## config.mk

```make
export PLATFORM = asap7
export DESIGN_NAME = multicycle_control_unit
export DESIGN_NICKNAME = d
export VERILOG_FILES = /design/src/rtl/multicycle_control_unit.sv
export SDC_FILE = /design/constraint.sdc
export NUM_CORES = 1
export LEC_CHECK = 0
export BUFFER_PORTS_ARGS = -buffer_cell BUFx2_ASAP7_75t_R
export CAP_MARGIN = 20
export CORE_ASPECT_RATIO = 0.6
export CORE_UTILIZATION = 56
export CORNER = BC
export CTS_BUF_LIST = BUFx4_ASAP7_75t_R BUFx8_ASAP7_75t_R BUFx16f_ASAP7_75t_R
export DETAILED_ROUTE_END_ITERATION = 10
export MAX_ROUTING_LAYER = M5
export PLACE_DENSITY_LB_ADDON = 0.2
export SLEW_MARGIN = 20
export SYNTH_ARGS = -nofsm -noshare
export SYNTH_HDL_FRONTEND = slang
export SYNTH_SLANG_ARGS = --single-unit
```

## constraint.sdc

```tcl
# times in ps, capacitances in fF
create_clock -name clk_i -period 324 [get_ports clk_i]
set_input_delay 48.6 -clock clk_i [delete_from_list [all_inputs] [get_ports clk_i]]
set_output_delay 48.6 -clock clk_i [all_outputs]
set_load 0.5 [all_outputs]
```

## src/rtl/multicycle_control_unit.sv

```systemverilog
// -----------------------------------------------------------------------------
// multicycle_control_unit
// Registered, handshaked control unit for the pocket-calculator CPU. Accepts
// one decoded instruction at a time and drives one cycle of datapath strobes.
// FACT is run through a start/done handshake with the multi-cycle ALU.
//
// Optional build macro: CU_MC_TIMEOUT_EN
//   When defined, MC_WAIT is bounded by MC_TIMEOUT cycles; on expiry the unit
//   returns to IDLE, pulses timeout_o and skips the writeback. When undefined
//   the unit waits for mc_done_i indefinitely and timeout_o is tied low.
// -----------------------------------------------------------------------------
module multicycle_control_unit #(
    parameter int OPCODE_W   = 6,
    parameter int REG_SEL_W  = 1,
    parameter int STK_SEL_W  = 2,
    parameter int MC_TIMEOUT = 255
) (
    input  logic                      clk_i,
    input  logic                      rst_n_i,
    input  logic                      instr_valid_i,
    output logic                      instr_ready_o,
    input  logic [OPCODE_W-1:0]       opcode_i,
    input  logic [REG_SEL_W-1:0]      register_address_i,
    input  logic [STK_SEL_W-1:0]      register_address_stack_i,
    input  logic [3:0]                flags_i,
    input  logic                      mc_done_i,
    output logic                      mc_start_o,
    output logic                      alu_o,
    output logic                      bra_o,
    output logic                      bra_taken_o,
    output logic                      load_o,
    output logic                      store_o,
    output logic                      copy_o,
    output logic                      push_o,
    output logic                      pop_o,
    output logic                      mov_o,
    output logic                      sel_flag_o,
    output logic                      sel_acc_o,
    output logic                      sel_pc_o,
    output logic [(2**REG_SEL_W)-1:0] sel_reg_o,
    output logic                      busy_o,
    output logic                      illegal_o,
    output logic                      timeout_o
);

    localparam int NREG = 2 ** REG_SEL_W;

    // Opcode encodings, zero-extended to the configured opcode width.
    localparam logic [OPCODE_W-1:0] OP_BRZ    = OPCODE_W'(6'b000000);
    localparam logic [OPCODE_W-1:0] OP_BRN    = OPCODE_W'(6'b000001);
    localparam logic [OPCODE_W-1:0] OP_BRC    = OPCODE_W'(6'b000010);
    localparam logic [OPCODE_W-1:0] OP_BRO    = OPCODE_W'(6'b000011);
    localparam logic [OPCODE_W-1:0] OP_BRA    = OPCODE_W'(6'b000100);
    localparam logic [OPCODE_W-1:0] OP_NOT    = OPCODE_W'(6'b010011);
    localparam logic [OPCODE_W-1:0] OP_CMP    = OPCODE_W'(6'b010100);
    localparam logic [OPCODE_W-1:0] OP_INC    = OPCODE_W'(6'b010110);
    localparam logic [OPCODE_W-1:0] OP_DEC    = OPCODE_W'(6'b010111);
    localparam logic [OPCODE_W-1:0] OP_FACT   = OPCODE_W'(6'b011000);
    localparam logic [OPCODE_W-1:0] OP_MOV    = OPCODE_W'(6'b011001);
    localparam logic [OPCODE_W-1:0] OP_LOAD   = OPCODE_W'(6'b011010);
    localparam logic [OPCODE_W-1:0] OP_STORE  = OPCODE_W'(6'b011011);
    localparam logic [OPCODE_W-1:0] OP_COPY_X = OPCODE_W'(6'b011100);
    localparam logic [OPCODE_W-1:0] OP_COPY_Y = OPCODE_W'(6'b011101);
    localparam logic [OPCODE_W-1:0] OP_PUSH   = OPCODE_W'(6'b011110);
    localparam logic [OPCODE_W-1:0] OP_POP    = OPCODE_W'(6'b011111);

    // Fixed register selects used by COPY_X / COPY_Y.
    localparam logic [NREG-1:0] COPY_X_SEL = NREG'(1);
    localparam logic [NREG-1:0] COPY_Y_SEL = NREG'(1) << (1 % NREG);

    typedef enum logic [2:0] {
        S_IDLE     = 3'd0,
        S_EXEC     = 3'd1,
        S_MC_START = 3'd2,
        S_MC_WAIT  = 3'd3,
        S_MC_WB    = 3'd4
    } state_t;

    state_t                 state_q;
    logic [REG_SEL_W-1:0]   ra_q;

    logic                   instr_ready_q;
    logic                   busy_q;
    logic                   mc_start_q;
    logic                   alu_q;
    logic                   bra_q;
    logic                   bra_taken_q;
    logic                   load_q;
    logic                   store_q;
    logic                   copy_q;
    logic                   push_q;
    logic                   pop_q;
    logic                   mov_q;
    logic                   sel_flag_q;
    logic                   sel_acc_q;
    logic                   sel_pc_q;
    logic [NREG-1:0]        sel_reg_q;
    logic                   illegal_q;
    logic                   timeout_q;

    // Decoded strobes for the instruction presented on the inputs; these are
    // what EXEC will show if the instruction is accepted on this edge.
    logic                   dec_alu_d;
    logic                   dec_bra_d;
    logic                   dec_bra_taken_d;
    logic                   dec_load_d;
    logic                   dec_store_d;
    logic                   dec_copy_d;
    logic                   dec_push_d;
    logic                   dec_pop_d;
    logic                   dec_mov_d;
    logic                   dec_sel_flag_d;
    logic                   dec_sel_acc_d;
    logic                   dec_sel_pc_d;
    logic [NREG-1:0]        dec_sel_reg_d;
    logic                   dec_illegal_d;
    logic                   dec_fact_d;

    logic [NREG-1:0]        ra_onehot;
    logic [NREG-1:0]        wb_onehot;
    logic [NREG-1:0]        stk_onehot;
    logic [31:0]            stk_ext;
    logic                   stk_is_acc;
    logic                   stk_is_pc;
    logic                   stk_legal;

    assign stk_ext    = 32'(register_address_stack_i);
    assign stk_is_acc = (stk_ext == 32'(NREG));
    assign stk_is_pc  = (stk_ext == 32'(NREG + 1));
    assign stk_legal  = (stk_ext <= 32'(NREG + 1));

    // One-hot register selects: operand field, captured writeback target and
    // stack code (stack codes at or above NREG leave stk_onehot all-zero).
    generate
        for (genvar gi = 0; gi < NREG; gi++) begin : g_sel
            assign ra_onehot[gi]  = (register_address_i == REG_SEL_W'(gi));
            assign wb_onehot[gi]  = (ra_q == REG_SEL_W'(gi));
            assign stk_onehot[gi] = (stk_ext == 32'(gi));
        end
    endgenerate

    // Instruction decode table; anything not listed is flagged illegal.
    always_comb begin
        dec_alu_d       = 1'b0;
        dec_bra_d       = 1'b0;
        dec_bra_taken_d = 1'b0;
        dec_load_d      = 1'b0;
        dec_store_d     = 1'b0;
        dec_copy_d      = 1'b0;
        dec_push_d      = 1'b0;
        dec_pop_d       = 1'b0;
        dec_mov_d       = 1'b0;
        dec_sel_flag_d  = 1'b0;
        dec_sel_acc_d   = 1'b0;
        dec_sel_pc_d    = 1'b0;
        dec_sel_reg_d   = '0;
        dec_illegal_d   = 1'b0;
        dec_fact_d      = 1'b0;
        case (opcode_i)
            // flags_i is {O,C,N,Z}
            OP_BRZ: begin
                dec_bra_d       = 1'b1;
                dec_bra_taken_d = flags_i[0];
            end
            OP_BRN: begin
                dec_bra_d       = 1'b1;
                dec_bra_taken_d = flags_i[1];
            end
            OP_BRC: begin
                dec_bra_d       = 1'b1;
                dec_bra_taken_d = flags_i[2];
            end
            OP_BRO: begin
                dec_bra_d       = 1'b1;
                dec_bra_taken_d = flags_i[3];
            end
            OP_BRA: begin
                dec_bra_d       = 1'b1;
                dec_bra_taken_d = 1'b1;
            end
            OP_CMP: begin
                dec_alu_d      = 1'b1;
                dec_sel_flag_d = 1'b1;
            end
            OP_INC, OP_DEC, OP_NOT: begin
                dec_alu_d      = 1'b1;
                dec_sel_flag_d = 1'b1;
                dec_sel_reg_d  = ra_onehot;
            end
            OP_LOAD: begin
                dec_load_d    = 1'b1;
                dec_sel_reg_d = ra_onehot;
            end
            OP_STORE: begin
                dec_store_d   = 1'b1;
                dec_sel_reg_d = ra_onehot;
            end
            OP_MOV: begin
                dec_mov_d     = 1'b1;
                dec_sel_reg_d = ra_onehot;
            end
            OP_COPY_X: begin
                dec_copy_d    = 1'b1;
                dec_sel_reg_d = COPY_X_SEL;
            end
            OP_COPY_Y: begin
                dec_copy_d    = 1'b1;
                dec_sel_reg_d = COPY_Y_SEL;
            end
            OP_PUSH: begin
                if (stk_legal) begin
                    dec_push_d    = 1'b1;
                    dec_store_d   = 1'b1;
                    dec_sel_reg_d = stk_onehot;
                    dec_sel_acc_d = stk_is_acc;
                    dec_sel_pc_d  = stk_is_pc;
                end else begin
                    dec_illegal_d = 1'b1;
                end
            end
            OP_POP: begin
                if (stk_legal) begin
                    dec_pop_d     = 1'b1;
                    dec_load_d    = 1'b1;
                    dec_sel_reg_d = stk_onehot;
                    dec_sel_acc_d = stk_is_acc;
                    dec_sel_pc_d  = stk_is_pc;
                end else begin
                    dec_illegal_d = 1'b1;
                end
            end
            OP_FACT: begin
                dec_fact_d = 1'b1;
            end
            default: begin
                dec_illegal_d = 1'b1;
            end
        endcase
    end

`ifdef CU_MC_TIMEOUT_EN
    localparam int CNT_RAW = $clog2(MC_TIMEOUT + 1);
    localparam int CNT_W   = (CNT_RAW < 8) ? 8 : ((CNT_RAW > 32) ? 32 : CNT_RAW);
    // Count value seen in the last permitted MC_WAIT cycle.
    localparam logic [CNT_W-1:0] CNT_TERM = CNT_W'((MC_TIMEOUT > 0) ? (MC_TIMEOUT - 1) : 0);

    logic [CNT_W-1:0] cnt_q;
`endif

    // Main FSM; every output is a register updated alongside the state.
    always_ff @(posedge clk_i or negedge rst_n_i) begin
        if (!rst_n_i) begin
            state_q       <= S_IDLE;
            ra_q          <= '0;
            instr_ready_q <= 1'b1;
            busy_q        <= 1'b0;
            mc_start_q    <= 1'b0;
            alu_q         <= 1'b0;
            bra_q         <= 1'b0;
            bra_taken_q   <= 1'b0;
            load_q        <= 1'b0;
            store_q       <= 1'b0;
            copy_q        <= 1'b0;
            push_q        <= 1'b0;
            pop_q         <= 1'b0;
            mov_q         <= 1'b0;
            sel_flag_q    <= 1'b0;
            sel_acc_q     <= 1'b0;
            sel_pc_q      <= 1'b0;
            sel_reg_q     <= '0;
            illegal_q     <= 1'b0;
            timeout_q     <= 1'b0;
`ifdef CU_MC_TIMEOUT_EN
            cnt_q         <= '0;
`endif
        end else begin
            // Strobes and pulses are one cycle wide unless a state sets them.
            mc_start_q  <= 1'b0;
            alu_q       <= 1'b0;
            bra_q       <= 1'b0;
            bra_taken_q <= 1'b0;
            load_q      <= 1'b0;
            store_q     <= 1'b0;
            copy_q      <= 1'b0;
            push_q      <= 1'b0;
            pop_q       <= 1'b0;
            mov_q       <= 1'b0;
            sel_flag_q  <= 1'b0;
            sel_acc_q   <= 1'b0;
            sel_pc_q    <= 1'b0;
            sel_reg_q   <= '0;
            illegal_q   <= 1'b0;
            timeout_q   <= 1'b0;

            case (state_q)
                S_IDLE: begin
                    if (instr_valid_i) begin
                        ra_q          <= register_address_i;
                        instr_ready_q <= 1'b0;
                        busy_q        <= 1'b1;
                        if (dec_fact_d) begin
                            state_q    <= S_MC_START;
                            mc_start_q <= 1'b1;
                            alu_q      <= 1'b1;
                            sel_flag_q <= 1'b1;
                        end else begin
                            state_q     <= S_EXEC;
                            alu_q       <= dec_alu_d;
                            bra_q       <= dec_bra_d;
                            bra_taken_q <= dec_bra_taken_d;
                            load_q      <= dec_load_d;
                            store_q     <= dec_store_d;
                            copy_q      <= dec_copy_d;
                            push_q      <= dec_push_d;
                            pop_q       <= dec_pop_d;
                            mov_q       <= dec_mov_d;
                            sel_flag_q  <= dec_sel_flag_d;
                            sel_acc_q   <= dec_sel_acc_d;
                            sel_pc_q    <= dec_sel_pc_d;
                            sel_reg_q   <= dec_sel_reg_d;
                            illegal_q   <= dec_illegal_d;
                        end
                    end
                end

                S_EXEC: begin
                    state_q       <= S_IDLE;
                    instr_ready_q <= 1'b1;
                    busy_q        <= 1'b0;
                end

                S_MC_START: begin
                    // A done pulse coincident with the start cycle skips MC_WAIT.
                    if (mc_done_i) begin
                        state_q   <= S_MC_WB;
                        sel_reg_q <= wb_onehot;
                    end else begin
                        state_q <= S_MC_WAIT;
`ifdef CU_MC_TIMEOUT_EN
                        cnt_q   <= '0;
`endif
                    end
                end

                S_MC_WAIT: begin
                    // Done has priority over an expiring count.
                    if (mc_done_i) begin
                        state_q   <= S_MC_WB;
                        sel_reg_q <= wb_onehot;
`ifdef CU_MC_TIMEOUT_EN
                    end else if (cnt_q >= CNT_TERM) begin
                        state_q       <= S_IDLE;
                        timeout_q     <= 1'b1;
                        instr_ready_q <= 1'b1;
                        busy_q        <= 1'b0;
                    end else begin
                        cnt_q <= cnt_q + CNT_W'(1);
`endif
                    end
                end

                S_MC_WB: begin
                    state_q       <= S_IDLE;
                    instr_ready_q <= 1'b1;
                    busy_q        <= 1'b0;
                end

                default: begin
                    state_q       <= S_IDLE;
                    instr_ready_q <= 1'b1;
                    busy_q        <= 1'b0;
                end
            endcase
        end
    end

    // Ready is held low while reset is applied and rises the moment it is
    // released (the register itself resets to 1).
    assign instr_ready_o = instr_ready_q & rst_n_i;
    assign busy_o        = busy_q;
    assign mc_start_o    = mc_start_q;
    assign alu_o         = alu_q;
    assign bra_o         = bra_q;
    assign bra_taken_o   = bra_taken_q;
    assign load_o        = load_q;
    assign store_o       = store_q;
    assign copy_o        = copy_q;
    assign push_o        = push_q;
    assign pop_o         = pop_q;
    assign mov_o         = mov_q;
    assign sel_flag_o    = sel_flag_q;
    assign sel_acc_o     = sel_acc_q;
    assign sel_pc_o      = sel_pc_q;
    assign sel_reg_o     = sel_reg_q;
    assign illegal_o     = illegal_q;
    assign timeout_o     = timeout_q;

endmodule

```

## asap7_excerpts/config.mk

```make
# Excerpt of asap7/config.mk
# The design's config.mk overrides what is set with ?=.
export DONT_USE_CELLS          = *x1p*_ASAP7* *xp*_ASAP7*
export DONT_USE_CELLS          += SDF* ICG*
export MIN_ROUTING_LAYER       ?= M2
export MIN_CLK_ROUTING_LAYER   ?= M4
export MAX_ROUTING_LAYER       ?= M7
```

## asap7_excerpts/tech.lef

```lef
# Excerpt of asap7/lef/asap7_tech_1x_201209.lef
LAYER M2
  TYPE ROUTING ;
  DIRECTION HORIZONTAL ;
  WIDTH 0.018 ;
  PITCH 0.045 0.036 ;
END M2
LAYER M3
  TYPE ROUTING ;
  DIRECTION VERTICAL ;
  PITCH 0.036 ;
  WIDTH 0.018 ;
END M3
LAYER M4
  TYPE ROUTING ;
  DIRECTION HORIZONTAL ;
  PITCH 0.048 ;
  WIDTH 0.024 ;
END M4
LAYER M5
  TYPE ROUTING ;
  DIRECTION VERTICAL ;
  PITCH 0.048 ;
  WIDTH 0.024 ;
END M5
LAYER M6
  TYPE ROUTING ;
  DIRECTION HORIZONTAL ;
  PITCH 0.064 ;
  WIDTH 0.032 ;
END M6
LAYER M7
  TYPE ROUTING ;
  DIRECTION VERTICAL ;
  PITCH 0.064 ;
  WIDTH 0.032 ;
  TYPE ROUTING ;
  DIRECTION VERTICAL ;
END M7
# Excerpt of asap7/lef/asap7sc7p5t_28_R_1x_220121a.lef
SITE asap7sc7p5t
  CLASS CORE ;
  SIZE 0.054 BY 0.270 ;
END asap7sc7p5t
```

## asap7_excerpts/setRC.tcl

```tcl
# Excerpt of asap7/setRC.tcl
# kohm/um and fF/um, for estimates until the routed wires are extracted.
set_layer_rc -layer M2 -resistance 4.62311E-02 -capacitance 1.84542E-01
set_layer_rc -layer M3 -resistance 3.63251E-02 -capacitance 1.53955E-01
set_layer_rc -layer M4 -resistance 2.03083E-02 -capacitance 1.89434E-01
set_layer_rc -layer M5 -resistance 1.93005E-02 -capacitance 1.71593E-01
set_layer_rc -layer M6 -resistance 1.18619E-02 -capacitance 1.76146E-01
set_layer_rc -layer M7 -resistance 1.25311E-02 -capacitance 1.47030E-01
set_wire_rc -signal -resistance 3.23151E-02 -capacitance 1.73323E-01
set_wire_rc -clock -resistance 5.13971E-02 -capacitance 1.44549E-01
```

## asap7_excerpts/cells.lib

```liberty
/* Excerpt of the cell library that the flow read, with its values unchanged. Cells: for some kinds
   of gate, the type with the most total area after synthesis (run 1). It also covers part of the
   worst setup path after synthesis (run 1). Delay tables are given for some arcs of that path, cut
   to the rows and columns near its slews and loads. Where several tables fit an arc's edges, the
   slowest sets its delay; tables that set no delay on this path are left out. All files have the
   units and conditions of the first. Everything else is left out. */
/* asap7/lib/NLDM/asap7sc7p5t_AO_RVT_FF_nldm_211120.lib.gz */
library (asap7sc7p5t_AO_RVT_FF_nldm_211120) {
  delay_model : table_lookup;
  capacitive_load_unit (1,ff);
  leakage_power_unit : "1pW";
  time_unit : "1ps";
  voltage_unit : "1V";
  nom_temperature : 0;
  nom_voltage : 0.77;
  operating_conditions (PVT_0P77V_0C) {
    process : 1;
    temperature : 0;
    voltage : 0.77;
  }
  lu_table_template (delay_template_7x7_x1) {
    variable_1 : input_net_transition;
    variable_2 : total_output_net_capacitance;
  }
  cell (AO22x1_ASAP7_75t_R) {
    area : 0.13122;
    pin (Y) {
      direction : output;
      function : "(A1 * A2) + (B1 * B2)";
      max_capacitance : 46.08;
      timing () {
        related_pin : "A2";
        timing_sense : positive_unate;
        timing_type : combinational;
        when : "(A1 * !B1 * B2)";
        cell_fall (delay_template_7x7_x1) {
          index_1 ("5, 10");
          index_2 ("0.72, 1.44");
          values ( \
            "17.6512, 19.9979", \
            "18.7725, 21.125" \
          );
        }
      }
    }
    pin (A1) {
      direction : input;
      capacitance : 0.415121;
      rise_capacitance : 0.415121;
      fall_capacitance : 0.414887;
    }
    pin (A2) {
      direction : input;
      capacitance : 0.451093;
      rise_capacitance : 0.445555;
      fall_capacitance : 0.451093;
    }
    pin (B1) {
      direction : input;
      capacitance : 0.439486;
      rise_capacitance : 0.439486;
      fall_capacitance : 0.434294;
    }
    pin (B2) {
      direction : input;
      capacitance : 0.466129;
      rise_capacitance : 0.466129;
      fall_capacitance : 0.465552;
    }
  }
  cell (AO32x1_ASAP7_75t_R) {
    area : 0.11664;
    pin (Y) {
      direction : output;
      function : "(A1 * A2 * A3) + (B1 * B2)";
      max_capacitance : 46.08;
      timing () {
        related_pin : "A3";
        timing_sense : positive_unate;
        timing_type : combinational;
        when : "(A1 * A2 * B1 * !B2)";
        cell_fall (delay_template_7x7_x1) {
          index_1 ("5, 10");
          index_2 ("0.72, 1.44, 2.88");
          values ( \
            "21.8081, 24.2785, 28.3827", \
            "22.9858, 25.4616, 29.5861" \
          );
        }
      }
    }
    pin (A1) {
      direction : input;
      capacitance : 0.555933;
      rise_capacitance : 0.551033;
      fall_capacitance : 0.555933;
    }
    pin (A2) {
      direction : input;
      capacitance : 0.469737;
      rise_capacitance : 0.469737;
      fall_capacitance : 0.466388;
    }
    pin (A3) {
      direction : input;
      capacitance : 0.517448;
      rise_capacitance : 0.517448;
      fall_capacitance : 0.513832;
    }
    pin (B1) {
      direction : input;
      capacitance : 0.485909;
      rise_capacitance : 0.485159;
      fall_capacitance : 0.485909;
    }
    pin (B2) {
      direction : input;
      capacitance : 0.443089;
      rise_capacitance : 0.443089;
      fall_capacitance : 0.437955;
    }
  }
}
/* asap7/lib/NLDM/asap7sc7p5t_INVBUF_RVT_FF_nldm_220122.lib.gz */
library (asap7sc7p5t_INVBUF_RVT_FF_nldm_211120) {
  lu_table_template (delay_template_7x7_x1) {
    variable_1 : input_net_transition;
    variable_2 : total_output_net_capacitance;
  }
  cell (BUFx6f_ASAP7_75t_R) {
    area : 0.1458;
    pin (Y) {
      direction : output;
      function : "A";
      max_capacitance : 184.32;
      timing () {
        related_pin : "A";
        timing_sense : positive_unate;
        timing_type : combinational;
        cell_fall (delay_template_7x7_x1) {
          index_1 ("5, 10");
          index_2 ("2.88, 5.76, 11.52, 23.04");
          values ( \
            "11.6621, 13.293, 16.0337, 20.8956", \
            "13.3651, 14.9841, 17.745, 22.5971" \
          );
        }
      }
    }
    pin (A) {
      direction : input;
      capacitance : 1.33316;
      rise_capacitance : 1.33316;
      fall_capacitance : 1.32962;
    }
  }
  cell (INVx1_ASAP7_75t_R) {
    area : 0.04374;
    leakage_power () {
      value : 32.6162;
    }
    pin (Y) {
      direction : output;
      function : "!A";
      max_capacitance : 46.08;
    }
    pin (A) {
      direction : input;
      capacitance : 0.683716;
      rise_capacitance : 0.683678;
      fall_capacitance : 0.683716;
    }
  }
}
/* asap7/lib/NLDM/asap7sc7p5t_OA_RVT_FF_nldm_211120.lib.gz */
library (asap7sc7p5t_OA_RVT_FF_nldm_211120) {
  lu_table_template (delay_template_7x7_x1) {
    variable_1 : input_net_transition;
    variable_2 : total_output_net_capacitance;
  }
  cell (OA211x2_ASAP7_75t_R) {
    area : 0.11664;
    pin (Y) {
      direction : output;
      function : "(A1 * B * C) + (A2 * B * C)";
      max_capacitance : 92.16;
      timing () {
        related_pin : "B";
        timing_sense : positive_unate;
        timing_type : combinational;
        when : "(A1 * A2 * C)";
        cell_fall (delay_template_7x7_x1) {
          index_1 ("5, 10");
          index_2 ("1.44, 2.88, 5.76");
          values ( \
            "25.5709, 28.4498, 33.0229", \
            "27.1545, 30.0301, 34.6137" \
          );
        }
      }
    }
    pin (A1) {
      direction : input;
      capacitance : 0.541166;
      rise_capacitance : 0.536639;
      fall_capacitance : 0.541166;
    }
    pin (A2) {
      direction : input;
      capacitance : 0.570419;
      rise_capacitance : 0.570067;
      fall_capacitance : 0.570419;
    }
    pin (B) {
      direction : input;
      capacitance : 0.437017;
      rise_capacitance : 0.437017;
      fall_capacitance : 0.430291;
    }
    pin (C) {
      direction : input;
      capacitance : 0.447261;
      rise_capacitance : 0.447261;
      fall_capacitance : 0.439142;
    }
  }
  cell (OA21x2_ASAP7_75t_R) {
    area : 0.10206;
    leakage_power () {
      value : 118.393;
    }
    pin (Y) {
      direction : output;
      function : "(A1 * B) + (A2 * B)";
      max_capacitance : 92.16;
    }
    pin (A1) {
      direction : input;
      capacitance : 0.618357;
      rise_capacitance : 0.61012;
      fall_capacitance : 0.618357;
    }
    pin (A2) {
      direction : input;
      capacitance : 0.64849;
      rise_capacitance : 0.64849;
      fall_capacitance : 0.648421;
    }
    pin (B) {
      direction : input;
      capacitance : 0.636321;
      rise_capacitance : 0.636321;
      fall_capacitance : 0.629252;
    }
  }
}
/* asap7/lib/NLDM/asap7sc7p5t_SIMPLE_RVT_FF_nldm_211120.lib.gz */
library (asap7sc7p5t_SIMPLE_RVT_FF_nldm_250407) {
  lu_table_template (delay_template_7x7) {
    variable_1 : input_net_transition;
    variable_2 : total_output_net_capacitance;
  }
  cell (AND3x1_ASAP7_75t_R) {
    area : 0.08748;
    cell_leakage_power : 64.4823;
    leakage_power () {
      value : 64.4823;
    }
    pin (Y) {
      direction : output;
      function : "(A * B * C)";
      max_capacitance : 46.08;
    }
    pin (A) {
      direction : input;
      capacitance : 0.653322;
      rise_capacitance : 0.652422;
      fall_capacitance : 0.653322;
    }
    pin (B) {
      direction : input;
      capacitance : 0.612447;
      rise_capacitance : 0.612447;
      fall_capacitance : 0.601276;
    }
    pin (C) {
      direction : input;
      capacitance : 0.645417;
      rise_capacitance : 0.645417;
      fall_capacitance : 0.633478;
    }
  }
  cell (OR2x6_ASAP7_75t_R) {
    area : 0.17496;
    pin (Y) {
      direction : output;
      function : "(A) + (B)";
      max_capacitance : 184.32;
      timing () {
        related_pin : "A";
        timing_sense : positive_unate;
        timing_type : combinational;
        cell_fall (delay_template_7x7) {
          index_1 ("5, 10");
          index_2 ("2.88, 5.76");
          values ( \
            "18.0813, 20.1035", \
            "19.5916, 21.6089" \
          );
        }
      }
    }
    pin (A) {
      direction : input;
      capacitance : 1.11296;
      rise_capacitance : 1.11296;
      fall_capacitance : 1.11205;
    }
    pin (B) {
      direction : input;
      capacitance : 1.10821;
      rise_capacitance : 1.08337;
      fall_capacitance : 1.10821;
    }
  }
}
/* asap7/lib/NLDM/asap7sc7p5t_SEQ_RVT_FF_nldm_220123.lib */
library (asap7sc7p5t_SEQ_RVT_FF_nldm_220123) {
  cell (DFFASRHQNx1_ASAP7_75t_R) {
    area : 0.37908;
    leakage_power () {
      value : 190.671;
    }
    pin (QN) {
      direction : output;
      function : "IQN";
      max_capacitance : 46.08;
    }
    pin (CLK) {
      direction : input;
      capacitance : 0.503152;
      rise_capacitance : 0.503152;
      fall_capacitance : 0.502958;
    }
    pin (D) {
      direction : input;
      capacitance : 0.623429;
      rise_capacitance : 0.623429;
      fall_capacitance : 0.620511;
    }
    pin (RESETN) {
      direction : input;
      capacitance : 0.802909;
      rise_capacitance : 0.802909;
      fall_capacitance : 0.800303;
    }
    pin (SETN) {
      direction : input;
      capacitance : 1.16446;
      rise_capacitance : 1.16211;
      fall_capacitance : 1.16446;
    }
    ff (IQN,IQNN) {
      clear : "!SETN";
      clocked_on : "CLK";
      next_state : "!D";
      preset : "!RESETN";
    }
  }
}
```

## Yosys cells after proc, flatten, opt, wreduce, memory -nomap -nowiden

Index checks and enable logic that the tools add are counted.
Widths: inputs -> output; s select.

| word-level totals | value |
|---|---|
| flip-flop bits (word level) | 21 |
| logic and storage cells | 130 |

| operators by class | value |
|---|---|
| mux-type cells | 71 |
| reduce and logical (&&, ||, !) cells | 13 |
| eq/ne operators | 23 |
| magnitude comparators | 1 |
| bitwise gates (word level) | 4 |

Operators by type and width:

| operator | count |
|---|---|
| $eq 6x5->1 const B | 12 |
| $mux 1 | 54 |
| $logic_not 32->1 | 1 |
| $reduce_or 15->1 | 1 |
| $eq 6x2->1 const B | 2 |
| $mux 2 | 5 |
| $pmux 1 s2 | 5 |
| $mux 3 | 3 |
| $pmux 3 s3 | 1 |
| $pmux 2 s4 | 1 |
| $eq 3x2->1 const B | 2 |
| $eq 6x1->1 const B | 1 |
| $eq 6x3->1 const B | 1 |
| $logic_not 6->1 | 1 |
| $reduce_and 2->1 | 3 |
| $reduce_or 2->1 | 3 |
| $reduce_or 6->1 | 1 |
| $pmux 1 s5 | 1 |
| $reduce_or 5->1 | 1 |
| $eq 2x2->1 const B | 2 |
| $ne 2x2->1 const B | 2 |
| $pmux 2 s2 | 1 |
| $reduce_or 4->1 | 1 |
| $logic_not 3->1 | 1 |
| 4 further kinds | 6 |

## Depth between registers and ports, before layout

Gate-level depths: netlist (run 1).

| logic depth | value |
|---|---|
| depth in word-level cells | 6 |
| mapped depth | 6 |
| depth with buffers taken out | 5 |

## Least setup slack after synthesis (run 1)

No wires, ideal clock.

| path | value |
|---|---|
| path kind | input -> register |
| start | in opcode_i[0] |
| end | reg sel_reg_q[0], in the netlist sel_reg_o[0] |
| stages on the path | 6 |
| arrival time | 155.6 ps |
| path buffers | 1 |
| path slack | 162.7 ps |
| cell sequence | BUFx6f -> OR2x6 -> OA21x2 -> OA211x2 -> AO22x1 -> AO32x1 |

| between the ends | value |
|---|---|
| longest elaborated chain between the ends | 6 |
| elaborated cells between the ends (all ways) | 18 |
| those cells by class | eq/ne (11); mux (5); reduce/logical (2) |

RTL lines:

| element | RTL line | source |
|---|---|---|
| start, declared | 22 | `input logic [OPCODE_W-1:0] opcode_i,` |
| $eq 6x5->1 | 159 | `case (opcode_i)` |
| $reduce_or 6->1 (no source line) or $reduce_or 2->1 (tied branches) | n/a |  |
| $pmux 2 s4 | 159 |  |
| $mux 2 * | 301 | `if (dec_fact_d) begin` |
| $mux 2 * | 297 | `if (instr_valid_i) begin` |
| $pmux 2 s2 * | 295 | `case (state_q)` |
| end signal, assigned | 320 | `sel_reg_q <= dec_sel_reg_d;` |
| end signal, assigned | 336 | `sel_reg_q <= wb_onehot;` |
| end signal, assigned | 349 | `sel_reg_q <= wb_onehot;` |
| end, declared | 97 | `logic [NREG-1:0] sel_reg_q;` |

Every way passes the cells marked *; elsewhere a longest branch is shown, timed or not.
A chain may end at the register's enable or synchronous reset.

## Final worst setup path (run 1)

| path | value |
|---|---|
| start | reg state_q[1] |
| end | reg load_q, in the netlist load_o |

| between the ends | value |
|---|---|
| longest elaborated chain between the ends | 2 |

RTL lines:

| element | RTL line | source |
|---|---|---|
| start, declared | 79 | `state_t state_q;` |
| start signal, assigned | 253 | `state_q <= S_IDLE;` |
| start signal, assigned | 302 | `state_q <= S_MC_START;` |
| start signal, assigned | 307 | `state_q <= S_EXEC;` |
| $logic_not 3->1 | 295 |  |
| $mux 1 | 295 |  |
| end signal, assigned | 311 | `load_q <= dec_load_d;` |
| end, declared | 88 | `logic load_q;` |

Every way passes these cells.

## Cells and area after synthesis (run 1), for the excerpt's cell types

Cells by type:

| library cell | count | area (µm²) |
|---|---|---|
| DFFASRHQNx1 | 21 | 7.961 |
| INVx1 | 28 | 1.225 |
| AND3x1 | 12 | 1.050 |
| OA21x2 | 9 | 0.919 |
| OA211x2 | 4 | 0.467 |
| BUFx6f | 2 | 0.292 |
| AO22x1 | 2 | 0.262 |
| AO32x1 | 2 | 0.233 |
| OR2x6 | 1 | 0.175 |
| other types (19) | 38 | 3.645 |
| all cells | 119 | 16.228 |

## Cell delays on the worst setup path before layout (run 1)

No wires, ideal clock.

| start of the path | value |
|---|---|
| path kind | input -> register |
| input arrival | 48.6 ps |

Arc by arc:

| library cell | pins | edge in and out | input transition (ps) | fanout | output load (fF) | cell delay (ps) | arrival at the output (ps) |
|---|---|---|---|---|---|---|---|
| BUFx6f | A->Y | fall->fall | 0.0 | 8 | 5.84 | 11.6 | 60.2 |
| OR2x6 | A->Y | fall->fall | 8.3 | 3 | 2.31 | 18.7 | 78.9 |
| OA21x2 | B->Y | fall->fall | 7.5 | 1 | 0.43 | 11.9 | 90.8 |
| OA211x2 | B->Y | fall->fall | 5.7 | 2 | 0.90 | 24.7 | 115.5 |
| AO22x1 | A2->Y | fall->fall | 9.9 | 1 | 0.51 | 18.1 | 133.6 |
| AO32x1 | A3->Y | fall->fall | 7.3 | 1 | 0.62 | 22.0 | 155.6 |

| end of the path | value |
|---|---|
| arrival time | 155.6 ps |
| required time | 318.3 ps |
| path slack | 162.7 ps |

==> Implementation_results.wiki, run 1 <==
{| class="wikitable"
! Metric !! Value
|-
| Detailed-route wire length || 285 um
|-
| Htree depth || 1
|-
| Die Y-Extent || 6.17 um
|-
| M2 layer wirelength in the final routing || 121 um
|-
| GRT busiest layer || M2
|-
| Die Footprint || 55.2 um2
|-
| Boundary pin count || 36
|-
| Avg Vias per Cell || 5.70
|-
| Worst Tran Pin Value || 70.3 ps
|-
| Result of the run || finished, final reports clean
|-
| Top register by number of flip-flops || state_q
|-
| Count of nets left with antenna violations after detail routing || 0
|-
| Final Hold Slack || 18.1 ps
|-
| GR Layer Usage M2 || 17.0%
|-
| Final setup slack of the worst path || 134 ps
|-
| Setup TNS || 0 ps
|-
| Endpoint class of the critical path || register
|-
| Netlist area before placement || 16.2 um2
|-
| Flop and latch count out of synthesis || 21
|-
| Type of element launching the critical path || register
|-
| Overall via count from detail_route || 1152
|-
| Combinational power share || 22.7%
|-
| Sequential share of the synthesized area || 49.1%
|-
| M3 wire length || 115 um
|-
| Via count of the first global-routing pass || 1080
|-
| Final weighted congestion in routability-driven placement || 0.508
|-
| Register share of total power || 41.2%
|-
| Clock latency at the later pin of the worst-skew pair || 38 ps
|-
| Setup Buffers After CTS || 0
|-
| Switching power as a share of total power || 31.1%
|-
| Maximum fanout count along the critical path || 11
|-
| Number of setup violations in the final report || 0
|-
| Library cell used as clock root buffer || BUFx4_ASAP7_75t_R
|-
| Warnings, synthesis || 1
|-
| Final non-filler cell area || 20.3 um2
|-
| Clock tree from TritonCTS || built
|-
| Count of unique library cells instantiated by Yosys || 28
|-
| WL/cell || 1.41 um
|-
| Router iterations before antenna repair || 2
|-
| Net switching power || 0.0498 mW
|-
| Number of sinks handled by clock tree synthesis || 21
|-
| Critical path data required time || 350 ps
|-
| Power density cells || 7870 mW/mm2
|-
| Buffer levels on the longest clock path || 2
|-
| Width of the chip || 8.95 um
|-
| Inserted Clock Buffers || 3
|-
| Instance count of the mapped netlist || 119
|-
| Resize count post-CTS || 0
|-
| Library cell with the largest summed area after synthesis || DFFASRHQNx1_ASAP7_75t_R
|-
| Total GRT Usage || 9.12%
|-
| Diode insertion count for antenna repair || 0
|-
| Placed cell areas || 19.9 um2
|-
| Number of failing hold endpoints at the final stage || 0
|-
| Flip-flop count of the largest register after layout || 3
|-
| RSZ-0062 raised after global routing || false
|-
| Arrival time at the worst endpoint || 215 ps
|-
| Most used DFF post-synth || DFFASRHQNx1_ASAP7_75t_R
|-
| Start-to-end type of the worst setup path || register to register
|-
| M4 routed wirelength || 33 um
|-
| M3 usage || 12.0%
|-
| Slew Viols, Final || 0
|-
| Area share of the leading cell type in the synthesized netlist || 49.1%
|-
| Post-route fraction of the period consumed by the critical path || 58.5%
|-
| Core occupancy in the finished layout || 72.7%
|-
| Synthesized area per cell || 0.136 um2
|-
| Global routing M4 resource utilization || 2.35%
|-
| Internal power || 0.110 mW
|-
| Leading post-synthesis cells by cell area || DFFASRHQNx1_ASAP7_75t_R 49%, INVx1_ASAP7_75t_R 7.5%, AND3x1_ASAP7_75t_R 6.5%
|-
| Port-buffer cells || 34
|-
| DP Wirelength || 237 um
|-
| Area of the core region || 28.0 um2
|-
| Hold-fix buffers, CTS || 0
|-
| Clock transition time at the flip-flop clock pins of the worst setup and hold paths || 16 ps
|-
| Final worst path period need || 190 ps
|-
| R2R cell count || 5
|-
| Global-route wire length before repair || 475 um
|-
| Maximum number of pins on one net before global-route repair || 23
|-
| Clock group share of total power || 36.1%
|-
| Clock skew || 1.59 ps
|-
| Minimum setup slack after placement || 128 ps
|-
| Fraction of final layout cells with drive strength greater than 1 || 38.4%
|-
| Proportion of synthesized flip-flops having asynchronous set or reset || 100%
|-
| Leak Pwr || 9.82 nW
|-
| Top achievable clock speed || 5280 MHz
|-
| Count of maximum capacitance violations || 0
|-
| Area growth syn-to-layout || 25.3%
|-
| Remaining Overflow, GRT || 0
|-
| Headroom to the max-slew limit || 78.0%
|-
| Starting density of the core || 58.0%
|-
| Peak VDD IR || 0.00187 V
|-
| Number of design-rule violations left by the first detailed-router iteration || 49
|-
| DRC violations left || 0
|-
| # rows || 15
|-
| Number of nets in the final layout || 190
|-
| Hold Crit Class || input pin to async pin
|}
[placed cells by master, fill, tap and decap left out, types with 2 or more instances in the layout]
master	instances
AND4x1_ASAP7_75t_R	2
AND3x1_ASAP7_75t_R	12
OAI21x1_ASAP7_75t_R	3
BUFx4_ASAP7_75t_R	4
AND4x2_ASAP7_75t_R	2
AO21x1_ASAP7_75t_R	5
OR2x2_ASAP7_75t_R	2
NOR2x1_ASAP7_75t_R	3
OA211x2_ASAP7_75t_R	4
INVx1_ASAP7_75t_R	28
DFFASRHQNx1_ASAP7_75t_R	21
AO32x1_ASAP7_75t_R	2
TIEHIx1_ASAP7_75t_R	21
OR3x2_ASAP7_75t_R	2
OA21x2_ASAP7_75t_R	9
AO22x1_ASAP7_75t_R	2
BUFx2_ASAP7_75t_R	34
AND2x2_ASAP7_75t_R	5
NAND2x1_ASAP7_75t_R	3
[worst paths after layout]
path	start	end	slack [ps]
worst max-delay path	state_q[1]$_DFFE_PN0P_	load_o$_DFF_PN0_	134
worst min-delay path	rst_n_i	copy_o$_DFF_PN0_	18
worst max register to register	state_q[1]$_DFFE_PN0P_	load_o$_DFF_PN0_	134
worst min register to register	instr_ready_q$_DFFE_PN1P_	instr_ready_q$_DFFE_PN1P_	39
max in group asynchronous	rst_n_i	instr_ready_q$_DFFE_PN1P_	272
min in group clk_i	register_address_stack_i[0]	sel_pc_o$_DFF_PN0_	21
[per-layer routing]
layer / up-vias / part of all wire (%)
M7: - / 0
M6: 0 / 0
M5: 0 / 4.9
M4: 16 / 12
M3: 81 / 40
M2: 588 / 42
M1: 467 / -
[cells by family (layout without fill, tap and decap cells)]
logic type	after synthesis	count (layout)	synth area share, %
AOI/OAI and AO/OA	25	25	16.4
DFF	21	21	49.1
buffers and inverters	34	67	11.1
and+or+nand+nor	37	37	22.8
other	2	22	0.539
[worst max-delay path, stage by stage, from the launching register on]
cell                     delay [ps]
DFFASRHQNx1_ASAP7_75t_R          50
AND2x4_ASAP7_75t_R               20
AND3x1_ASAP7_75t_R               39
AND4x1_ASAP7_75t_R               33
AND3x1_ASAP7_75t_R               19
OR2x2_ASAP7_75t_R                14
[cells in the mapped netlist (all sizes together), types with 2 or more instances]
library cell,count
AND3,12
BUF,5
AND4,4
NAND2,3
DFFASRHQN,21
AND2,7
NOR2,3
AO21,5
AO32,2
INV,29
OR2,3
OR3,2
OA21,9
OA211,4
OAI21,3
AO22,2
[power groups by stage]
stage / Combinational, mW / Clock (mW) / Sequential (mW)
floorplan: 0.0261 / 0 / 0.0673
global placement: 0.0358 / 0 / 0.0676
detailed placement: 0.0363 / 0 / 0.0676
CTS: 0.0363 / 0.0586 / 0.0660
global route: 0.0382 / 0.0618 / 0.0660
finish: 0.0364 / 0.0577 / 0.0660
[area by class of cell]
cell class,count,area [um2]
Sequential cell,21,7.96
Fill cell,152,7.65
Multi-Input combinational cell,62,6.37
Timing Repair Buffer,34,2.48
Inverter,29,1.28
Tie cell,22,0.962
Tap cell,30,0.875
Clock buffer,4,0.408
[through the flow]
step,cells,power (mW)
after CTS,202,0.161
after floorplan,139,0.0934
after global placement,198,0.103
after global routing,202,0.166
after detailed placement,198,0.104
final,202,0.160
(Power assumes the default switching activity.)
==> run 2, diff against run 1 <==
- ABC_AREA: unset -> 1
- CORE_UTILIZATION: 56 -> 54
- clock period: 324 -> 180 ps (I/O delays scaled with it)
==> run 2 against run 1 <==
Against the previous run: sequential share of layout area shrank 5.3 points; worst setup slack lost 110 ps; via count grew 8.7%; cell area grew 16%; area after synthesis grew 19%; non-clock buffer count grew 5; critical path type unchanged; largest cell class is now multi-input combinational cells; sequential cell count is the same; clock power grew 71%; fmax grew 20%; critical endpoint is now sel_acc_o$_DFF_PN0_; largest power group is now combinational cells; register-to-register slack lost 110 ps; die area grew 17%; combinational power grew to 5.7 times the previous value.
==> Implementation_results.wiki, run 2 <==
{| class="wikitable"
! Metric !! Value
|-
| Inserted Clock Buffers || 3 (unchanged)
|-
| Count of placed standard cells including taps || 228 (+15%)
|-
| Result of the run || finished, final reports clean
|-
| Overall via count from detail_route || 1252 (+8.7%)
|-
| Buffer levels on the longest clock path || 2 (unchanged)
|-
| Clock skew || 1.71 ps (+0.113 ps)
|-
| Final worst path period need || 158 ps (-32.0 ps)
|-
| RSZ-0062 raised after global routing || false
|-
| Number of design-rule violations left by the first detailed-router iteration || 20 (-59%)
|-
| DP Wirelength || 268 um (+13%)
|-
| Port-buffer cells || 34 (unchanged)
|-
| Peak VDD IR || 0.00419 V (+120%)
|-
| Number of setup violations in the final report || 0 (unchanged)
|-
| Count of nets left with antenna violations after detail routing || 0 (unchanged)
|-
| Boundary pin count || 36 (unchanged)
|-
| Most common cell after layout, fill and taps aside || BUFx2_ASAP7_75t_R
|-
| Finished Layout Cells || 234 (+16%)
|-
| Crit Reg-Reg Startpoint || state_q[2]$_DFFE_PN0P_
|-
| Htree depth || 1 (unchanged)
|-
| Netlist area before placement || 19.3 um2 (+19%)
|-
| Diode insertion count for antenna repair || 0 (unchanged)
|-
| Final weighted congestion in routability-driven placement || 0.532 (+4.6%)
|-
| Number of instances on the worst hold path || 3
|-
| Global-route wire length before repair || 559 um (+18%)
|-
| DRC violations left || 0 (unchanged)
|-
| Placed cell areas || 23.0 um2 (+15%)
|-
| Slew Viols, Final || 0 (unchanged)
|-
| Die Y-Extent || 6.63 um (+7.5%)
|-
| Setup TNS || 0 ps (unchanged)
|-
| Area share of the leading cell type in the synthesized netlist || 41.2% (-7.9 points)
|-
| Crit path buffers/inverters || 0 (unchanged)
|-
| M3 wire length || 139 um (+21%)
|-
| Starting density of the core || 58.4% (+0.39 points)
|-
| Endpoint class of the critical path || register
|-
| Start-to-end type of the worst setup path || register to register
|-
| Router iterations before antenna repair || 2 (unchanged)
|-
| Top achievable clock speed || 6350 MHz (+20%)
|-
| Arrival time at the worst endpoint || 184 ps (-31 ps)
|-
| Critical path data required time || 207 ps (-143 ps)
|-
| Clock transition time at the flip-flop clock pins of the worst setup and hold paths || 18 ps (about the same)
|-
| M4 routed wirelength || 26 um (-21%)
|-
| Clock latency at the later pin of the worst-skew pair || 39 ps (about the same)
|-
| Library cell used as clock root buffer || BUFx4_ASAP7_75t_R
|-
| Avg Vias per Cell || 5.35 (-6.2%)
|-
| Most frequent cells in the layout || 36 x BUFx2_ASAP7_75t_R, 34 x INVx1_ASAP7_75t_R, 21 x DFFASRHQNx1_ASAP7_75t_R, 21 x TIEHIx1_ASAP7_75t_R, 16 x NOR2x1_ASAP7_75t_R
|-
| Synthesized area per cell || 0.133 um2 (-2.2%)
|-
| Area growth syn-to-layout || 21.6%
|-
| Minimum setup slack among reg-to-reg paths || 22 ps (-112 ps)
|-
| Worst Tran Pin Value || 47.3 ps (-23.0 ps)
|-
| Max stage delay on crit path || 52 ps (+2 ps)
|-
| Maximum fanout count along the critical path || 7 (-4)
|-
| Number of failing hold endpoints at the final stage || 0 (unchanged)
|-
| List of most frequent post-synthesis cells || 34 x INVx1_ASAP7_75t_R, 21 x DFFASRHQNx1_ASAP7_75t_R, 16 x NOR2x1_ASAP7_75t_R, 14 x NAND2x1_ASAP7_75t_R
|-
| Sequential share of the synthesized area || 41.2% (-7.9 points)
|-
| Headroom to the max-slew limit || 85.2% (+7.2 points)
|-
| Number of sinks handled by clock tree synthesis || 21 (unchanged)
|-
| R2R cell count || 4 (-1)
|-
| Core occupancy in the finished layout || 71.0% (-1.7 points)
|-
| Cell family with most CP delay || simple AND/OR/NAND/NOR gates
|-
| Flip-flop count of the largest register after layout || 3 (unchanged)
|-
| Most used DFF post-synth || DFFASRHQNx1_ASAP7_75t_R
|-
| Slowest cell on the critical path || DFFASRHQNx1_ASAP7_75t_R
|-
| WL/cell || 1.37 um (-3.1%)
|-
| Critical register-to-register path endpoint || sel_acc_o$_DFF_PN0_
|-
| M2 layer wirelength in the final routing || 137 um (+13%)
|-
| Leading post-synthesis cells by cell area || DFFASRHQNx1_ASAP7_75t_R 41%, INVx1_ASAP7_75t_R 7.7%, NOR2x1_ASAP7_75t_R 7.2%
|-
| Die Footprint || 64.5 um2 (+17%)
|-
| Proportion of synthesized flip-flops having asynchronous set or reset || 100% (unchanged)
|-
| Count of unique library cells instantiated by Yosys || 25 (-11%)
|-
| Hold Crit Class || input pin to register
|-
| Library cell with the largest summed area after synthesis || DFFASRHQNx1_ASAP7_75t_R
|-
| Hold Startpoint || flags_i[1]
|-
| Maximum number of pins on one net before global-route repair || 22 (-4.3%)
|-
| Hold-critical path endpoint || bra_taken_o$_DFF_PN0_
|-
| Cells along the critical path || AND3x1 -> NAND2x1 -> NOR2x2 -> AND4x2
|-
| Area of the core region || 33.1 um2 (+18%)
|-
| Leak Pwr || 11.0 nW (+12%)
|-
| # rows || 16 (+1)
|-
| Total GRT Usage || 8.86% (-0.26 points)
|-
| Final Hold Slack || 0.917 ps (-17.2 ps)
|-
| Library cell with the highest instance count after synthesis || INVx1_ASAP7_75t_R
|-
| Type of element launching the critical path || register
|-
| Final non-filler cell area || 23.5 um2 (+16%)
|-
| Clock tree from TritonCTS || built
|-
| Top register by number of flip-flops || state_q
|-
| Via count of the first global-routing pass || 1301 (+20%)
|-
| Fraction of final layout cells with drive strength greater than 1 || 31.7% (-6.7 points)
|-
| Count of maximum capacitance violations || 0 (unchanged)
|-
| Width of the chip || 9.72 um (+8.7%)
|-
| Remaining Overflow, GRT || 0 (unchanged)
|-
| Detailed-route wire length || 320 um (+12%)
|-
| Power density cells || 20600 mW/mm2 (+160%)
|-
| Final-layout fill cell count || 186 (+22%)
|-
| Flop and latch count out of synthesis || 21 (unchanged)
|-
| Post-route fraction of the period consumed by the critical path || 87.5% (+29 points)
|-
| Number of nets in the final layout || 220 (+16%)
|-
| Warnings, synthesis || 1 (unchanged)
|-
| Instance count of the mapped netlist || 145 (+22%)
|}
==> run 2: what timing repair did <==
action                     CTS  global route
hold endpoints to repair     2             0
hold buffers                 2             0
gates resized for setup      0             0
setup buffers                0             0
setup endpoints to repair    0             0
==> run 2: worst min-delay path, stage by stage <==
cell and delay [ps]:
BUFx2_ASAP7_75t_R 11, AOI22x1_ASAP7_75t_R 7, AOI21x1_ASAP7_75t_R 7
==> run 2: power breakdown <==
group / internal, mW / total [mW] / leakage [nW] / switching [mW]
sequential: 0.160 / 0.178 / 2.18 / 0.0184
clock: 0.0420 / 0.0986 / 0.261 / 0.0566
combinational: 0.0876 / 0.207 / 8.53 / 0.120
total: 0.290 / 0.484 / 11.0 / 0.195
==> run 2: stage by stage <==
| step | worst slack, ps | total power, mW |
|---|---|---|
| finish | 22.4 | 0.484 |
| global placement | 26.6 | 0.385 |
| global route | 19.2 | 0.503 |
| floorplan | 23.7 | 0.344 |
| detailed placement | 23.9 | 0.387 |
| CTS | 24.4 | 0.486 |
==> run 2: layer usage <==
layer	up-vias	share of wire [%]	global-route usage, %
M1	525	-	-
M6	0	0	-
M2	641	43	15.7
M7	-	0	-
M5	0	5.0	2.52
M4	20	8.1	2.28
M3	66	43	12.7
==> run 2: cells by family after synthesis <==
family | count (synthesis) | share of synthesized area [%]
other cells | 2 | 0.452
simple gates | 60 | 33.0
flops | 21 | 41.2
buf+inv | 41 | 12.7
compound gates | 21 | 12.6
==> run 2: final cells by class <==
| type | instances | area, um2 | share of cell area [%] |
|---|---|---|---|
| Tie cell | 22 | 0.962 | 4.09 |
| Sequential cell | 21 | 7.96 | 33.9 |
| Timing Repair Buffer | 39 | 2.89 | 12.3 |
| Clock inverter | 1 | 0.0583 | 0.248 |
| Clock buffer | 3 | 0.306 | 1.30 |
| Inverter | 35 | 1.57 | 6.70 |
| Tap cell | 32 | 0.933 | 3.97 |
| Multi-Input combinational cell | 81 | 8.82 | 37.5 |
==> run 2: worst max path at each step <==
stage / startpoint / end / slack, ps / cells past startpoint
after global placement: opcode_i[2] / sel_acc_o$_DFF_PN0_ / 27 / 6
after detailed placement: opcode_i[2] / sel_acc_o$_DFF_PN0_ / 24 / 6
after global routing: state_q[2]$_DFFE_PN0P_ / sel_pc_o$_DFF_PN0_ / 19 / 4
after CTS: state_q[2]$_DFFE_PN0P_ / sel_pc_o$_DFF_PN0_ / 24 / 4
after floorplan: state_q[2]$_DFFE_PN0P_ / sel_acc_o$_DFF_PN0_ / 24 / 4
final: state_q[2]$_DFFE_PN0P_ / sel_acc_o$_DFF_PN0_ / 22 / 4
==> run 3, diff against run 2 <==
- CORE_ASPECT_RATIO: 0.6 -> 0.7
- CORE_UTILIZATION: 54 -> 50
==> run 3 against run 2 <==
Against the previous run: die area grew 5.3%; sequential cell count did not move; clock-buffer cell count unchanged.
==> Implementation_results.wiki, run 3 (same netlist as run 2, synthesis figures left out) <==
{| class="wikitable"
! Metric !! Value
|-
| Internal power || 0.290 mW (about the same)
|-
| Remaining Overflow, GRT || 0 (unchanged)
|-
| Diode insertion count for antenna repair || 0 (unchanged)
|-
| Post-route fraction of the period consumed by the critical path || 86.5% (-1.1 points)
|-
| Area of the core region || 36.0 um2 (+8.5%)
|-
| Number of sinks handled by clock tree synthesis || 21 (unchanged)
|-
| Top achievable clock speed || 6430 MHz (+1.3%)
|-
| Worst Tran Pin Value || 46.0 ps (-1.30 ps)
|-
| Combinational power share || 43.1% (+0.3 points)
|-
| Width of the chip || 9.43 um (-3.0%)
|-
| Count of nets left with antenna violations after detail routing || 0 (unchanged)
|-
| Fraction of final layout cells with drive strength greater than 1 || 31.7% (unchanged)
|-
| Detailed-route wire length || 315 um (-1.6%)
|-
| Total area of multi-input combinational cells || 8.82 um2 (unchanged)
|-
| Net switching power || 0.189 mW (-2.7%)
|-
| M2 layer wirelength in the final routing || 133 um (-2.9%)
|-
| Maximum number of pins on one net before global-route repair || 22 (unchanged)
|-
| DP Wirelength || 279 um (+4.0%)
|-
| Endpoint class of the critical path || register
|-
| Hold Startpoint || flags_i[1]
|-
| Die Y-Extent || 7.20 um (+8.6%)
|-
| Clock latency at the later pin of the worst-skew pair || 38 ps (about the same)
|-
| Peak VDD IR || 0.00409 V (-2.4%)
|-
| Inserted Clock Buffers || 3 (unchanged)
|-
| Leak Pwr || 11.0 nW (about the same)
|-
| M3 wire length || 139 um (unchanged)
|-
| Arrival time at the worst endpoint || 182 ps (-2 ps)
|-
| Hold-fix buffers, CTS || 1 (-1)
|-
| Flip-flop and latch area || 7.96 um2 (unchanged)
|-
| Headroom to the max-slew limit || 85.6% (+0.41 points)
|-
| Setup Buffers After CTS || 0 (unchanged)
|-
| R2R cell count || 4 (unchanged)
|-
| Power density cells || 20300 mW/mm2 (-1.6%)
|-
| Crit Reg-Reg Startpoint || state_q[2]$_DFFE_PN0P_
|-
| Clock tree from TritonCTS || built
|-
| Clock group share of total power || 19.5% (-0.9 points)
|-
| Clock transition time at the flip-flop clock pins of the worst setup and hold paths || 17 ps (about the same)
|-
| Avg Vias per Cell || 5.32 (-0.50%)
|-
| Switching power as a share of total power || 39.5% (-0.65 points)
|-
| Count of maximum capacitance violations || 0 (unchanged)
|-
| Hold-critical path endpoint || bra_taken_o$_DFF_PN0_
|-
| Area growth syn-to-layout || 22.2%
|-
| Total GRT Usage || 8.07% (-0.79 points)
|-
| Minimum setup slack among reg-to-reg paths || 24 ps (+2 ps)
|-
| Minimum setup slack after placement || 23.6 ps (-0.254 ps)
|-
| WL/cell || 1.32 um (-3.2%)
|-
| Buffer levels on the longest clock path || 2 (unchanged)
|-
| Final setup slack of the worst path || 24.4 ps (+1.95 ps)
|-
| Setup TNS || 0 ps (unchanged)
|-
| Start-to-end type of the worst setup path || register to register
|-
| Starting density of the core || 53.8% (-4.6 points)
|-
| Clock skew || 1.49 ps (-0.211 ps)
|-
| Critical path data required time || 206 ps (about the same)
|-
| DRC violations left || 0 (unchanged)
|-
| Maximum fanout count along the critical path || 7 (unchanged)
|-
| Boundary pin count || 36 (unchanged)
|-
| Number of design-rule violations left by the first detailed-router iteration || 2 (-90%)
|-
| Top register by number of flip-flops || state_q
|-
| Overall via count from detail_route || 1267 (+1.2%)
|-
| Number of instances on the worst hold path || 3 (unchanged)
|-
| RSZ-0062 raised after global routing || false
|-
| Router iterations before antenna repair || 2 (unchanged)
|-
| Number of failing hold endpoints at the final stage || 0 (unchanged)
|-
| Critical register-to-register path endpoint || sel_acc_o$_DFF_PN0_
|-
| Slew Viols, Final || 0 (unchanged)
|-
| Power, Total || 0.479 mW (-1.1%)
|-
| Via count of the first global-routing pass || 1264 (-2.8%)
|-
| Htree depth || 1 (unchanged)
|-
| Register share of total power || 37.3% (+0.5 points)
|-
| Flip-flop count of the largest register after layout || 3 (unchanged)
|-
| Number of nets in the final layout || 220 (unchanged)
|-
| Final-layout fill cell count || 185 (-0.54%)
|-
| Hold Crit Class || input pin to register
|-
| Most common cell after layout, fill and taps aside || BUFx2_ASAP7_75t_R
|-
| Global-route wire length before repair || 539 um (-3.6%)
|-
| Number of setup violations in the final report || 0 (unchanged)
|-
| Result of the run || finished, final reports clean
|-
| Die Footprint || 67.9 um2 (+5.3%)
|-
| Most frequent cells in the layout || 36 x BUFx2_ASAP7_75t_R, 34 x INVx1_ASAP7_75t_R, 21 x DFFASRHQNx1_ASAP7_75t_R, 21 x TIEHIx1_ASAP7_75t_R, 16 x NOR2x1_ASAP7_75t_R
|-
| # rows || 18 (+2)
|-
| Final worst path period need || 156 ps (-1.95 ps)
|-
| Port-buffer cells || 34 (unchanged)
|-
| Final weighted congestion in routability-driven placement || 0.505 (-5.0%)
|-
| Resize count post-CTS || 0 (unchanged)
|-
| M4 routed wirelength || 25 um (-3.8%)
|-
| Type of element launching the critical path || register
|-
| Library cell used as clock root buffer || BUFx4_ASAP7_75t_R
|}
## run 3: cell counts in the layout (fill, tap and decap cells not counted)
Identical to the previous run, type by type.
## run 3: cell type report
cell class	count	share of cell area (%)
Sequential cell	21	33.7
Clock inverter	1	0.247
Tie cell	22	4.07
Timing Repair Buffer	39	12.2
Tap cell	36	4.44
Inverter	35	6.67
Clock buffer	3	1.30
Multi-Input combinational cell	81	37.3
## run 3: power by group through the flow
stage          registers, mW  logic (mW)  clock network (mW)
6_report               0.179       0.207              0.0936
2_1_floorplan          0.180       0.163                   0
5_1_grt                0.181       0.218              0.0990
4_1_cts                0.179       0.207              0.0945
3_5_place_dp           0.183       0.206                   0
3_3_place_gp           0.181       0.203                   0
## run 3: worst max-delay path: stages, from the launching register on
cell and delay (ps):
DFFASRHQNx1_ASAP7_75t_R 52, AND3x1_ASAP7_75t_R 25, NAND2x1_ASAP7_75t_R 17, NOR2x2_ASAP7_75t_R 20
AND4x2_ASAP7_75t_R 29
## run 3: routing by layer
metal,global-route usage [%],share of wire (%),up-vias
M6,-,0,0
M5,2.62,5.4,0
M7,-,0,-
M1,-,-,525
M4,1.45,7.9,19
M3,11.5,44,68
M2,14.8,42,655
## run 3: how the worst max path moves through the flow
stage	startpoint	endpoint	slack (ps)	depth (start not counted)
2_1_floorplan	state_q[2]$_DFFE_PN0P_	sel_acc_o$_DFF_PN0_	24	4
3_3_place_gp	opcode_i[2]	sel_acc_o$_DFF_PN0_	27	6
3_5_place_dp	opcode_i[5]	sel_acc_o$_DFF_PN0_	24	6
4_1_cts	state_q[2]$_DFFE_PN0P_	sel_acc_o$_DFF_PN0_	25	4
5_1_grt	state_q[2]$_DFFE_PN0P_	sel_reg_o[0]$_DFF_PN0_	21	5
6_report	state_q[2]$_DFFE_PN0P_	sel_acc_o$_DFF_PN0_	24	4
## run 3: through the flow
| step | util, % | instance area, um2 | std cells | hold WS [ps] |
|---|---|---|---|---|
| after floorplan | - | 20.2 | 165 | 1.21 |
| after global placement | 64.3 | 23.1 | 232 | 38.1 |
| after detailed placement | 64.3 | 23.1 | 232 | 39.0 |
| after CTS | 65.5 | 23.5 | 237 | 0.0963 |
| after global routing | 65.7 | 23.6 | 238 | 0.952 |
| final | 65.7 | 23.6 | 238 | 1.53 |
